[config.mk]
export PLATFORM = asap7
export DESIGN_NAME = spi_master_flat
export DESIGN_NICKNAME = d
export VERILOG_FILES = /design/src/rtl/spi_if.sv /design/src/rtl/spi_master.sv /design/src/flat_wrapper.sv
export SDC_FILE = /design/constraint.sdc
export NUM_CORES = 1
export LEC_CHECK = 0
export ABC_AREA = 1
export BUFFER_PORTS_ARGS = -buffer_cell BUFx2_ASAP7_75t_R
export CORE_MARGIN = 1.5
export CORE_UTILIZATION = 43
export CORNER = BC
export DETAILED_ROUTE_END_ITERATION = 16
export PLACE_DENSITY = 0.74
export SKIP_CTS_REPAIR_TIMING = 1
export SLEW_MARGIN = 20
export SYNTH_ARGS = -nofsm -noshare
export SYNTH_HDL_FRONTEND = slang
export SYNTH_SLANG_ARGS = --single-unit
[constraint.sdc]
# times in ps, capacitances in fF
create_clock -name clk -period 160 [get_ports clk]
set_input_delay 24 -clock clk [delete_from_list [all_inputs] [get_ports clk]]
set_output_delay 24 -clock clk [all_outputs]
set_load 5 [all_outputs]
[src/rtl/spi_if.sv]
// Request/status and SPI pin bundle for spi_master.
// The master modport is the engine side; the slave modport is the requesting/observing side.
interface spi_if #(
    parameter int DATA_W = 4
);
    logic              start;
    logic [DATA_W-1:0] data_in;
    logic              busy;
    logic              done;
    logic              sclk;
    logic              mosi;
    logic              ss;

    modport master (
        input  start,
        input  data_in,
        output busy,
        output done,
        output sclk,
        output mosi,
        output ss
    );

    modport slave (
        output start,
        output data_in,
        input  busy,
        input  done,
        input  sclk,
        input  mosi,
        input  ss
    );
endinterface

[src/rtl/spi_master.sv]
// SPI mode-3 (CPOL=1, CPHA=1) master: one DATA_W-bit word per frame, MSB first,
// with a lead-in half period before the first falling edge and a gap after the frame.
module spi_master #(
    parameter int DATA_W  = 4,
    parameter int CLK_DIV = 2
) (
    input  logic clk,
    input  logic rst,
    spi_if.master bus
);
    localparam int DIV_W = (CLK_DIV > 1) ? $clog2(CLK_DIV) : 1;
    localparam int BIT_W = (DATA_W > 1) ? $clog2(DATA_W) : 1;
    localparam logic [DIV_W-1:0] DIV_LAST = DIV_W'(CLK_DIV - 1);
    localparam logic [BIT_W-1:0] BIT_LAST = BIT_W'(DATA_W - 1);

    typedef enum logic [1:0] {
        IDLE,
        LEAD,
        SHIFT,
        GAP
    } state_t;

    state_t            state_reg, state_next;
    logic [DIV_W-1:0]  div_reg, div_next;
    logic [BIT_W-1:0]  bit_reg, bit_next;
    logic [DATA_W-1:0] shift_reg, shift_next;
    logic              high_half_reg, high_half_next;
    logic              ss_reg, ss_next;
    logic              sclk_reg, sclk_next;
    logic              mosi_reg, mosi_next;
    logic              busy_reg, busy_next;
    logic              done_reg, done_next;

    logic              div_end;
    logic [DATA_W-1:0] shifted;

    assign div_end = (div_reg == DIV_LAST);
    assign shifted = shift_reg << 1;

    always_ff @(posedge clk) begin
        if (rst) begin
            state_reg     <= IDLE;
            div_reg       <= '0;
            bit_reg       <= '0;
            shift_reg     <= '0;
            high_half_reg <= 1'b0;
            ss_reg        <= 1'b1;
            sclk_reg      <= 1'b1;
            mosi_reg      <= 1'b0;
            busy_reg      <= 1'b0;
            done_reg      <= 1'b0;
        end else begin
            state_reg     <= state_next;
            div_reg       <= div_next;
            bit_reg       <= bit_next;
            shift_reg     <= shift_next;
            high_half_reg <= high_half_next;
            ss_reg        <= ss_next;
            sclk_reg      <= sclk_next;
            mosi_reg      <= mosi_next;
            busy_reg      <= busy_next;
            done_reg      <= done_next;
        end
    end

    always_comb begin
        state_next     = state_reg;
        div_next       = div_reg;
        bit_next       = bit_reg;
        shift_next     = shift_reg;
        high_half_next = high_half_reg;
        ss_next        = ss_reg;
        sclk_next      = sclk_reg;
        mosi_next      = mosi_reg;
        busy_next      = busy_reg;
        done_next      = 1'b0;

        case (state_reg)
            IDLE: begin
                if (bus.start) begin
                    state_next     = LEAD;
                    shift_next     = bus.data_in;
                    div_next       = '0;
                    bit_next       = '0;
                    high_half_next = 1'b0;
                    ss_next        = 1'b0;
                    busy_next      = 1'b1;
                end
            end
            LEAD: begin
                if (div_end) begin
                    state_next     = SHIFT;
                    div_next       = '0;
                    sclk_next      = 1'b0;
                    mosi_next      = shift_reg[DATA_W-1];
                    high_half_next = 1'b0;
                end else begin
                    div_next = div_reg + 1'b1;
                end
            end
            SHIFT: begin
                if (!div_end) begin
                    div_next = div_reg + 1'b1;
                end else begin
                    div_next = '0;
                    if (!high_half_reg) begin
                        sclk_next      = 1'b1;
                        high_half_next = 1'b1;
                    end else begin
                        // Bit finished: advance the word and either fall again or close the frame.
                        shift_next     = shifted;
                        high_half_next = 1'b0;
                        if (bit_reg == BIT_LAST) begin
                            state_next = GAP;
                            bit_next   = '0;
                            ss_next    = 1'b1;
                            mosi_next  = 1'b0;
                            done_next  = 1'b1;
                        end else begin
                            bit_next  = bit_reg + 1'b1;
                            sclk_next = 1'b0;
                            mosi_next = shifted[DATA_W-1];
                        end
                    end
                end
            end
            GAP: begin
                // The done cycle is the first gap cycle; start is not sampled here.
                if (div_end) begin
                    state_next = IDLE;
                    div_next   = '0;
                    busy_next  = 1'b0;
                end else begin
                    div_next = div_reg + 1'b1;
                end
            end
            default: begin
                state_next = IDLE;
            end
        endcase
    end

    assign bus.ss   = ss_reg;
    assign bus.sclk = sclk_reg;
    assign bus.mosi = mosi_reg;
    assign bus.busy = busy_reg;
    assign bus.done = done_reg;
endmodule

[src/flat_wrapper.sv]
// flat-port wrapper written by rule: the top's interface ports become plain ports
module spi_master_flat 
#(
    parameter int DATA_W  = 4,
    parameter int CLK_DIV = 2
)
  (clk, rst, bus_start, bus_data_in, bus_busy, bus_done, bus_sclk, bus_mosi, bus_ss);
  spi_if #(.DATA_W(DATA_W)) bus_i ();
  input  logic clk;
  input  logic rst;
  input wire logic [$bits(bus_i.start)-1:0] bus_start;
  input wire logic [$bits(bus_i.data_in)-1:0] bus_data_in;
  output wire logic [$bits(bus_i.busy)-1:0] bus_busy;
  output wire logic [$bits(bus_i.done)-1:0] bus_done;
  output wire logic [$bits(bus_i.sclk)-1:0] bus_sclk;
  output wire logic [$bits(bus_i.mosi)-1:0] bus_mosi;
  output wire logic [$bits(bus_i.ss)-1:0] bus_ss;
  assign bus_i.start = bus_start;
  assign bus_i.data_in = bus_data_in;
  assign bus_busy = bus_i.busy;
  assign bus_done = bus_i.done;
  assign bus_sclk = bus_i.sclk;
  assign bus_mosi = bus_i.mosi;
  assign bus_ss = bus_i.ss;
  spi_master #(.DATA_W(DATA_W), .CLK_DIV(CLK_DIV)) u_core (.clk(clk), .rst(rst), .bus(bus_i));
endmodule
==> results summary, run 1 <==
The flow ran to the end, and the final reports show no timing, DRC or antenna violations. The final routed wire length divided by cell count is between 1 and 1.5 µm. The internal power is approximately 0.00048 W. Of all cell types, the one taking the most synthesized area is DFFHQNx1_ASAP7_75t_R. The count of TritonRoute iterations in the first routing pass came out at 2. The net switching share of the total power came out at 46.15%. The repair_antennas step left the layout with diodes totalling 0. The area occupied by registers came out at ~4.4 µm². The number of sinks handled by clock tree synthesis came out at 15. Setup repair after global routing could not meet its margin everywhere. The power density normalized to cell area is 51,550 nW/µm². Data on the critical path is required at its endpoint by about 180 ps. By area the synthesized netlist is led by DFFHQNx1_ASAP7_75t_R, NAND2x1_ASAP7_75t_R, AOI21x1_ASAP7_75t_R, AO21x1_ASAP7_75t_R, OAI21x1_ASAP7_75t_R. The via total after detailed routing came out at between 900 and 1,000. The classification of the worst setup path is flop to flop. Global routing used 7.468% of the available M3 tracks.

The via count of the first global-routing pass is between 900 and 1,000. For the worst setup path, the data arrival time is between 150 and 200 ps. The I/O pin count came out at 12. Between clock sinks in the finished design, the worst skew comes to approximately 1.8 ps. The share of post-route cells with drive strength above 1 came out at 38.41%.

Clock-pin slew was measured on the worst setup and hold paths at just under 20 ps. The post-route clock period utilization is 99.07%. The critical path goes through BUFx6f, NAND2x1, NAND2x1, AO21x1, AND2x2, NOR2x2. The synthesized cell area came out at between 10 and 15 µm². The flip-flop count of the largest register, all copies and words added is 4.

The clock tree from TritonCTS is built. Setup total negative slack on the finished layout was measured at 0 ps. The top-area cell type share of the netlist area came out at a little under a third.

For this run, global-route usage on M4 was measured as less than 1%. At the end of the flow the core is filled with cells to approximately 57%. The worst setup path is captured at a flop. The minimum clock period is about 160 ps. Counting the buffers created by CTS gives 3. Setup violations remaining at the end of the flow were counted as 0. For this design the static power due to leakage is 10.81 nW. The largest individual stage delay along the critical path comes from the cell DFFHQNx2_ASAP7_75t_R. The synthesized netlist cell count is about 110. The final hold violation count is 0.

The count of different cell masters after synthesis is 21. The multi-input combinational cells in the finished layout cover a total of 8.136 µm². The number of port buffers is 11. The number of buffers and inverters on the critical path is 1.

The path class of the lowest-slack min-delay path is primary input to flop. The area of the core is 30.33 µm². The HPWL reported at the end of detailed placement is roughly 180 µm. The first routing iteration left 27 violations. The area of the die came out at ~75 µm². The number of inserted filler cells in the final layout is 164.

The wire length after detailed routing came out at around 230 µm. The number of buffers on the longest clock path came out at 2. The net count after synthesis came out at between 100 and 150.

The last weighted congestion value of the routability-driven placer is between 0.4 and 0.5. For the worst-skew pair, the clock arrives at the later sink with an insertion delay of between 30 and 40 ps. The M2 demand-to-capacity share in global routing came out at ~8.5%. The kind of cell adding the most delay to the critical path is flip-flops. The final net count came out at around 150. The overall routing resource usage is just under 4%.

Entering global routing, the biggest net connects 9 pins. The number of storage elements in the synthesis netlist came out at 15. The slew at the pin closest to its max-slew limit came out at about 51 ps.

The number of H-tree levels came out at 1. The nature of the critical path startpoint is a flop. The synthesis-to-layout area growth is 25.64%. The placement row count came out at 20. The biggest cell delay along the critical path is between 50 and 60 ps.

The cell that appears most often on the critical path is NAND2x1_ASAP7_75t_R. Of the total power, combinational logic draws a little over three fifths. The portion of total power attributed to sequential cells is between 20% and 30%. The layer flagged by global routing as most heavily used is M2.

Once the floorplan was initialized, standard cells occupied 45.19% of the core. In this run the clock root is driven by a BUFx2_ASAP7_75t_R. The top achievable clock speed came out at between 6000 and 7000 MHz. The number of DRC violations after detailed routing is 0. The total congestion overflow after global routing came out at 0.

The average size of a mapped cell is around 0.13 µm². The count of nets left with antenna violations once routing finished came out at 0. The net switching power is around 0.00041 W.

The largest fanout of any net on the critical path came out at 4. The clock group share of total power came out at under 10%. The total of max-cap violations came out at 0. In this run the horizontal extent of the chip is 8.645 µm. The count of pins over their slew limit is 0. The maximum VDD drop is 19.20 mV. The via count normalized by instance count is between 5 and 6. Sequential elements use roughly a third of the synthesized area. The number of warnings reported in the yosys synthesis log came out at 1. The global-route wire length before repair is ~390 µm.

The height of the chip came out at just under 9 µm. The tightest slew margin relative to the limit came out at approximately 84%.
==> final cells by class <==
type / instances / area share (%)
clock buffers: 4 / 1.693
repair buffers: 28 / 13.97
well taps: 40 / 6.774
flip-flops and latches: 15 / 25.49
inverters: 16 / 4.826
multi-input cells: 75 / 47.25
==> synthesized netlist by cell type (all sizes together) <==
master,count
AO21,10
NAND3,4
INV,16
AND3,1
OR4,1
NOR3,1
AOI21,11
OAI21,7
DFFHQN,15
NAND2,19
AND2,3
BUF,3
NOR2,13
OA21,5
==> path summary, 6_finish.rpt <==
kind	cells past startpoint	from	end	slack, ps
worst min register to register	3	u_core.bus.sclk	u_core.bus.sclk	42
worst max-delay path	6	u_core.state_reg[1]	u_core.high_half_reg	1
worst min-delay path	3	rst	u_core.shift_reg[0]	14
worst max register to register	6	u_core.state_reg[1]	u_core.high_half_reg	1
==> power by group through the flow <==
stage          sequential, W  combinational [W]   clock, W
3_5_place_dp        0.000257           0.000535          0
5_1_grt             0.000255           0.000582  0.0000861
6_report            0.000252           0.000555  0.0000798
4_1_cts             0.000252           0.000536  0.0000813
2_1_floorplan       0.000256           0.000435          0
3_3_place_gp        0.000257           0.000532          0
==> cells by family after synthesis <==
kind of cell,after synthesis,share of synthesized area [%]
AO/OA/AOI/OAI,33,25.43
flip-flops,15,31.91
buffers and inverters,19,9.574
AND/OR/NAND/NOR,42,33.09
==> per-layer routing <==
| layer | wire [µm] | vias up |
|---|---|---|
| M7 | 0 | - |
| M1 | - | 405 |
| M2 | 85 | 512 |
| M5 | 15 | 0 |
| M3 | 111 | 34 |
| M6 | 0 | 0 |
| M4 | 13 | 10 |
==> stage by stage <==
stage	setup slack, ps	power [W]	std cells	hold slack [ps]	instance area [µm²]
finish	1.495	0.0008876	178	14.33	17.22
detailed placement	-6.911	0.0007920	172	42.20	16.62
global placement	-6.402	0.0007889	172	41.37	16.62
CTS	-5.479	0.0008690	176	14.64	16.91
floorplan	4.141	0.0006912	109	38.03	13.71
global route	-1.111	0.0009232	178	14.08	17.22
==> worst register-to-register path: stages (launching register included) <==
cell and delay (ps):
DFFHQNx2_ASAP7_75t_R 58, BUFx6f_ASAP7_75t_R 21, NAND2x1_ASAP7_75t_R 14, NAND2x1_ASAP7_75t_R 12, AO21x1_ASAP7_75t_R 20, AND2x2_ASAP7_75t_R 19
NOR2x2_ASAP7_75t_R 7
==> cells in the final DEF (no fill, tap or decap), types with 2 or more instances in the layout <==
cell,n
AO21x1_ASAP7_75t_R,10
INVx1_ASAP7_75t_R,13
AOI21x1_ASAP7_75t_R,11
AND2x2_ASAP7_75t_R,3
NAND3x1_ASAP7_75t_R,4
NOR2x2_ASAP7_75t_R,5
OAI21x1_ASAP7_75t_R,7
OA21x2_ASAP7_75t_R,5
BUFx6f_ASAP7_75t_R,2
BUFx2_ASAP7_75t_R,15
DFFHQNx1_ASAP7_75t_R,14
NOR2x1_ASAP7_75t_R,8
NAND2x1_ASAP7_75t_R,16
BUFx3_ASAP7_75t_R,15
NAND2x2_ASAP7_75t_R,3
Note: power is estimated with default switching activity, not from simulation.
==> run 2: changes to the inputs <==
--- a/config.mk
+++ b/config.mk
@@ -12,6 +12,7 @@
 export CORNER = BC
 export DETAILED_ROUTE_END_ITERATION = 16
 export PLACE_DENSITY = 0.74
+export SETUP_SLACK_MARGIN = 5.0
 export SKIP_CTS_REPAIR_TIMING = 1
 export SLEW_MARGIN = 20
 export SYNTH_ARGS = -nofsm -noshare
==> run 2 against run 1 <==
Highest routed layer unchanged. Worst setup slack better by 5.7 ps. Fmax grew 3.7%. Final cell count decreased by 2.8%. Clock-buffer cell count did not move. Hold slack improved by 0.26 ps. Clock power increased by 47%. Clock skew grew 1.2 ps.
==> results summary, run 2 (same netlist as run 1, synthesis figures left out) <==
The flow ran to the end, and the final reports show no timing, DRC or antenna violations. The via count of the first global-routing pass came to 869. The via total after detailed routing is 937.

Cells with a size suffix above 1 make up approximately a third of the layout. The total area inside the core boundary comes to roughly 30 µm². Measured along the x axis, the die boundary spans around 8.6 µm. The synthesis-to-layout area growth came out at 23.09%. TritonCTS built the clock tree. The final number of setup-violating endpoints came out at 0. At the end of routability-driven placement, the weighted congestion stood at about 0.47. The remaining antenna violation count is 0. The worst clock skew is slightly below 3 ps. The portion of total power attributed to sequential cells is 27.3%.

The number of DRC violations after detailed routing came out at 0. The first global-routing pass estimated 371 µm of wire. The maximum VDD drop came out at around 20 mV.

The launch instance of the worst register-to-register path is u_core.state_reg[0]. Final hold analysis gives a worst-case slack of 14.59 ps. The first element of the critical path is u_core.state_reg[0].

The minimum clock period is 152.8 ps. No sink is reached through more buffers than the 2 on the longest clock path. The largest fanout of any net on the critical path is 7. The placement row count is 20. The number of clock buffers inserted by TritonCTS is 3.

The final hold violation count came out at 0. The wire length after detailed routing came out at about 230 µm. Dividing the final minimum period by the clock period gives between 90% and 100%. The clock group share of total power came out at roughly an eighth.

The pre-antenna-repair detailed-routing pass consisted of 2 iterations. The number of sinks handled by clock tree synthesis is 15. For the pin with the worst max-slew slack, the measured transition is between 50 and 60 ps. Adding up every negative setup slack in the final design gives 0 ps. Setup slack on the critical path of the routed design comes to a little over 7 ps. The die is between 8 and 9 µm tall. The worst endpoint required time came out at approximately 190 ps. The cell total after placement is about 160. For this run, the top clock speed supported by timing is approximately 6500 MHz.

The clock latency reported for the late side of the worst-skew pair is 33 ps. The tree is rooted in a BUFx2_ASAP7_75t_R. The number of H-tree levels is 1. Across every metal layer, demand over resource in global routing totals around 3.8%. The HPWL reported at the end of detailed placement is 177.4 µm. During placement, the flow inserted port buffers numbering 11. The via count normalized by instance count is 5.416. The critical path ends at u_core.bus.mosi. The count of pins over their slew limit is 0. The capture point of the worst reg-to-reg path is u_core.bus.mosi. The die covers roughly 75 µm².

The tightest min-delay check is of the primary input to flop type. Internal power comes to around 0.00049 W. Of the total power, combinational logic draws 59.6%.

The worst path arrival time came out at 178 ps. The worst setup path is of the flop to flop kind. The leakage power figure came out at about 10 nW. The register with the most flip-flops in the layout has 4 of them. Summed over all layers, the global routing overflow is 0. Counting the fill cells in the layout gives around 160. Setup repair after global routing could not meet its margin everywhere. The number of DRC markers in iteration 0 came out at 16. Leaving out fill and tap cells, the most frequent cell in the layout is NAND2x1_ASAP7_75t_R. The worst pin sits at a relative slew slack of 83.79%. The worst hold path begins at rst. The final layout contains 141 nets. STA classifies the critical path startpoint as a flop.

The register-to-register path setup slack is slightly above 7 ps. The total chip power came out at about 0.00089 W. Leaving out fill and tap cells, the most frequent cells in the layout are NAND2x1_ASAP7_75t_R, DFFHQNx1_ASAP7_75t_R, BUFx2_ASAP7_75t_R. Net switching is roughly 45% of the power. The worst setup path is captured at a flop. For the worst flop-to-flop path, the logic depth is 8. Entering global routing, the biggest net connects 10 pins. The analysis attributes to net switching a power of between 0.0004 and 0.0005 W.

Power spread over the standard cell area amounts to 52,900 nW/µm². The pre-CTS setup slack came out at roughly 4 ps. The count of antenna diodes in the layout came out at 0. The final routed wire length divided by cell count came out at 1.324 µm. After clock tree synthesis, the clock-pin slew on the worst setup and hold paths is between 20 and 25 ps. 12 I/O pins were placed. The effective utilization at floorplan is 45.19%. Max-cap violations in this run came to 0.

The final instance count without filler cells came out at between 150 and 200.
[run 2: cell type report]
type	count	area, µm²	area share [%]
well taps	40	1.166	6.914
repair buffers	23	1.968	11.67
inverters	16	0.8311	4.927
multi-input cells	75	8.077	47.88
flip-flops and latches	15	4.374	25.93
clock buffers	4	0.4520	2.679
[run 2: power groups by stage]
stage | clock (W) | combinational (W) | sequential (W)
global placement | 0 | 0.000500 | 0.000250
detailed placement | 0 | 0.000504 | 0.000250
global route | 0.000122 | 0.000553 | 0.000246
CTS | 0.000118 | 0.000506 | 0.000244
finish | 0.000117 | 0.000532 | 0.000244
floorplan | 0 | 0.000440 | 0.000256
[run 2: how the worst min path moves through the flow]
stage / end / depth (start not counted)
6_report: u_core.bit_reg[1] / 3
3_3_place_gp: u_core.bus.sclk / 3
3_5_place_dp: u_core.bus.sclk / 3
2_1_floorplan: u_core.bus.ss / 3
5_1_grt: u_core.state_reg[1] / 3
4_1_cts: u_core.state_reg[1] / 3
[run 2: layer usage]
metal / wire (µm) / GRT usage (%)
M7: 0 / 0
M2: 76 / 7.425
M4: 14 / 0.6441
M6: 0 / 0
M3: 121 / 7.670
M5: 16 / 2.781
[run 2: per-stage QoR]
stage | util, % | cell area [µm²]
detailed placement | 52.69 | 15.98
floorplan | - | 13.76
CTS | 54.18 | 16.43
global placement | 52.69 | 15.98
global route | 55.63 | 16.87
finish | 55.63 | 16.87
[run 2: critical path, stage by stage (launching register included)]
cell and delay (ps):
DFFHQNx1_ASAP7_75t_R 41, BUFx6f_ASAP7_75t_R 19, INVx4_ASAP7_75t_R 8, NOR2x1_ASAP7_75t_R 15, NAND2x1_ASAP7_75t_R 13, NAND2x1_ASAP7_75t_R 15, NAND2x1_ASAP7_75t_R 10, AND2x2_ASAP7_75t_R 17
NOR2x1_ASAP7_75t_R 7
==> run 3: changes to the inputs <==
--- a/config.mk
+++ b/config.mk
@@ -5,13 +5,12 @@
 export SDC_FILE = /design/constraint.sdc
 export NUM_CORES = 1
 export LEC_CHECK = 0
-export ABC_AREA = 1
 export BUFFER_PORTS_ARGS = -buffer_cell BUFx2_ASAP7_75t_R
 export CORE_MARGIN = 1.5
-export CORE_UTILIZATION = 43
+export CORE_UTILIZATION = 47
 export CORNER = BC
 export DETAILED_ROUTE_END_ITERATION = 16
-export PLACE_DENSITY = 0.74
+export PLACE_DENSITY = 0.8
 export SETUP_SLACK_MARGIN = 5.0
 export SKIP_CTS_REPAIR_TIMING = 1
 export SLEW_MARGIN = 20
==> run 3 against run 2 <==
Hold slack lost 12 ps. Critical endpoint is now u_core.bus.ss. Utilization is 6.4 points higher. Critical path depth is 3 lower. Worst setup slack gained 1.3 ps. First-iteration DRC count grew 38%. Non-clock buffer count fell by 2.
==> results summary, run 3 <==
Along the worst path, the maximum fanout reaches 9. The flow ran to the end, and the final reports show no timing, DRC or antenna violations. Clock tree synthesis selected as its root buffer the cell BUFx2_ASAP7_75t_R. In the layout the commonest cells are INVx1_ASAP7_75t_R, DFFHQNx1_ASAP7_75t_R, BUFx2_ASAP7_75t_R. The count of different cell masters after synthesis came out at 24. The cell count after synthesis came out at 93. The count of pins over their slew limit came out at 0. The overall routing resource usage came out at 4.382%. The number of DRC markers in iteration 0 came out at 22.

Sorting the synthesized cells by how often they occur yields DFFHQNx1_ASAP7_75t_R, INVx1_ASAP7_75t_R, AO21x1_ASAP7_75t_R, NAND2x1_ASAP7_75t_R, OA211x2_ASAP7_75t_R. The length in cells of the worst reg-to-reg path came out at 5. The share of flip-flops with an asynchronous set or reset is 0%. Dividing total power by cell area gives a power density of about 25,000 nW/µm². STA classifies the critical path endpoint as a flop. The worst endpoint required time came out at 183 ps. For this run, the post-layout net count is 120. The via total after detailed routing came out at slightly below 900. The maximum VDD drop is about 7 mV. The number of inserted filler cells in the final layout came out at roughly 120.

The synthesized cell area came out at ~11 µm². The total area inside the core boundary comes to 22.56 µm². The share of post-route cells with drive strength above 1 came out at around 38%. The register-to-register path setup slack is approximately 8.5 ps. Across the whole layout, storage elements account for around 4.4 µm².

The cell depth of the worst hold path came out at 2. The total of max-cap violations came out at 0. The kind of cell adding the most delay to the critical path is compound AO/OA/AOI/OAI gates. The path class of the lowest-slack min-delay path is primary input to flop. The via count of the first global-routing pass came to between 700 and 800. After legalization and detailed placement, the total HPWL measured roughly 150 µm. The total area of multi-input combinational cells is roughly 5.6 µm². TritonCTS built the clock tree. Synthesis inferred 15 register bits. The tightest slew margin relative to the limit came out at around 84%. The final number of setup-violating endpoints came out at 0.

The net count after synthesis is 100. The number of buffers and inverters on the critical path came out at 1. The cell total after placement is 140. The number of port buffers is 11. Once the floorplan was initialized, standard cells occupied around 50% of the core. The clock latency reported for the late side of the worst-skew pair came out at 33 ps. The number of buffers on the longest clock path is 2.

The global-route wire length before repair is 341 µm. Once detail routing completed, the nets flagged for antenna violations numbered 0. The final layout contains routed wiring with a total length of roughly 200 µm. The path with the worst hold slack has its endpoint at u_core.high_half_reg. Setup repair after global routing left no endpoint under its margin.

Routability-driven placement finished with a final weighted congestion of 0.4807. The slowest stage of the critical path belongs to the cell DFFHQNx1_ASAP7_75t_R. The average size of a mapped cell came out at ~0.12 µm². In this run the number of H-tree levels came out at 1. The number of clock buffers inserted by TritonCTS is 3. The final instance count without filler cells is between 100 and 150.

By area the synthesized netlist is led by DFFHQNx1_ASAP7_75t_R, AO21x1_ASAP7_75t_R, OA211x2_ASAP7_75t_R, NAND2x1_ASAP7_75t_R, INVx1_ASAP7_75t_R. The final cell utilization of the core came out at 61.99%. The area of the die came out at between 60 and 70 µm². Among all flip-flop cells after synthesis, the most frequent one is DFFHQNx1_ASAP7_75t_R. The minimum clock period came out at 151.5 ps. The final hold violation count is 0. Entering global routing, the biggest net connects 13 pins.

The clock transition time at the flip-flop clock pins of the worst setup and hold paths is 20 ps. The top achievable clock speed came out at 6600 MHz. The capture point of the worst reg-to-reg path is u_core.bus.ss. The number of warnings reported in the yosys synthesis log came out at 1.

The register with the most flip-flops in the layout has 4 of them. The setup total negative slack is 0 ps. The final routed wire length divided by cell count came out at between 1 and 1.5 µm. The biggest cell delay along the critical path came out at roughly 40 ps.

The number of antenna diodes in the final layout is 0. The leakage power figure came out at approximately 8.9 nW. In the routed layout, each cell is associated on average with a via count of a little over 6.

Dividing the final minimum period by the clock period gives 94.70%. At the pin with the least slew margin, the transition time is 50.04 ps. The die is 7.937 µm wide.

The critical path is of the flop to flop type. The startpoint identified for the worst register-to-register timing path is u_core.div_end. The floorplan has 17 rows.

The top-area cell type share of the netlist area is a little under two fifths. The share of synthesized area occupied by flip-flops and latches came out at a little under two fifths. The worst clock skew came out at about 2.7 ps. During I/O placement, the number of pins put on the boundary was 12. The total congestion overflow after global routing is 0. The number of sinks handled by clock tree synthesis came out at 15. Relative to the synthesized area, the layout overhead comes to 22.01%.

The first detailed-routing pass took 2 iterations. The cell type with the largest total area after synthesis is DFFHQNx1_ASAP7_75t_R. The die is 7.937 µm tall. Walking the worst path, the cells encountered are BUFx6f, OR3x1, AO221x1, AO32x1, NAND2x1. The startpoint identified for the worst hold timing path is rst.

The worst setup path is launched from a flop. The worst path arrival time came out at 174 ps. The first element of the critical path is u_core.div_end. For this run, design rule violations remaining after detail routing come to 0.
## run 3: cell types whose count changed after synthesis, sizes merged, moves of 3 or more
cell	change
OA211	+7
OAI21	-6
AOI21	-9
AND3	+3
AND4	+3
NAND3	-4
OR3	+6
BUF	+3
NOR2	-11
NAND2	-11
## run 3: worst max path at each step
stage / endpoint / slack (ps) / depth (start not counted)
6_report: u_core.bus.ss / 8 / 5
5_1_grt: u_core.bus.mosi / 5 / 4
3_3_place_gp: u_core.bit_reg[1] / 3 / 5
3_5_place_dp: u_core.shift_reg[2] / 1 / 5
2_1_floorplan: u_core.bus.mosi / 10 / 4
4_1_cts: u_core.bit_reg[1] / 4 / 5
## run 3: cell families (layout without fill, tap and decap cells)
kind of cell             Yosys count  in the layout  share of synthesized area (%)
AND/OR/NAND/NOR                   27             27                          21.76
flip-flops                        15             15                          38.17
adder cells (fa/ha/maj)            1              1                          1.145
buffers and inverters             23             42                          13.36
AO/OA/AOI/OAI                     27             27                          25.57
## run 3: worst register-to-register path: cells and delay by family (launching register included)
| family | cells | stage delay (ps) |
|---|---|---|
| flip-flops | 1 | 40 |
| AO/OA/AOI/OAI | 2 | 53 |
| buffers and inverters | 1 | 18 |
| AND/OR/NAND/NOR | 2 | 32 |
## run 3: per-stage QoR
step           total power [W]  hold WS [ps]  setup WS [ps]  cell area [µm²]
2_1_floorplan        0.0002303         35.79          10.13            11.46
3_3_place_gp         0.0002410         38.88          3.147            13.34
3_5_place_dp         0.0002417         38.93          1.358            13.34
4_1_cts              0.0003537         2.060          4.067            13.79
5_1_grt              0.0003634         2.211          5.016            13.98
6_report             0.0003536         2.543          8.486            13.98
## run 3: cell type report
class	instances	area share (%)
inverter	17	5.735
sequential	15	31.28
multi-input combinational	55	39.83
tap	34	7.091
clock buffer	4	3.233
timing repair buffer	21	12.83
## run 3: per-layer routing
metal / wire [µm] / vias to the layer above / GRT usage, %
M7: 0 / - / 0
M2: 74 / 469 / 9.489
M4: 24 / 10 / 2.048
M6: 0 / 0 / 0
M1: - / 355 / -
M5: 7 / 0 / 1.874
M3: 98 / 60 / 8.070
## run 3: power by group
part / internal [W] / switching (W) / total [W]
Sequential: 0.000153 / 0.00000616 / 0.000159
Clock: 0.0000673 / 0.0000486 / 0.000116
Combinational: 0.0000368 / 0.0000414 / 0.0000782
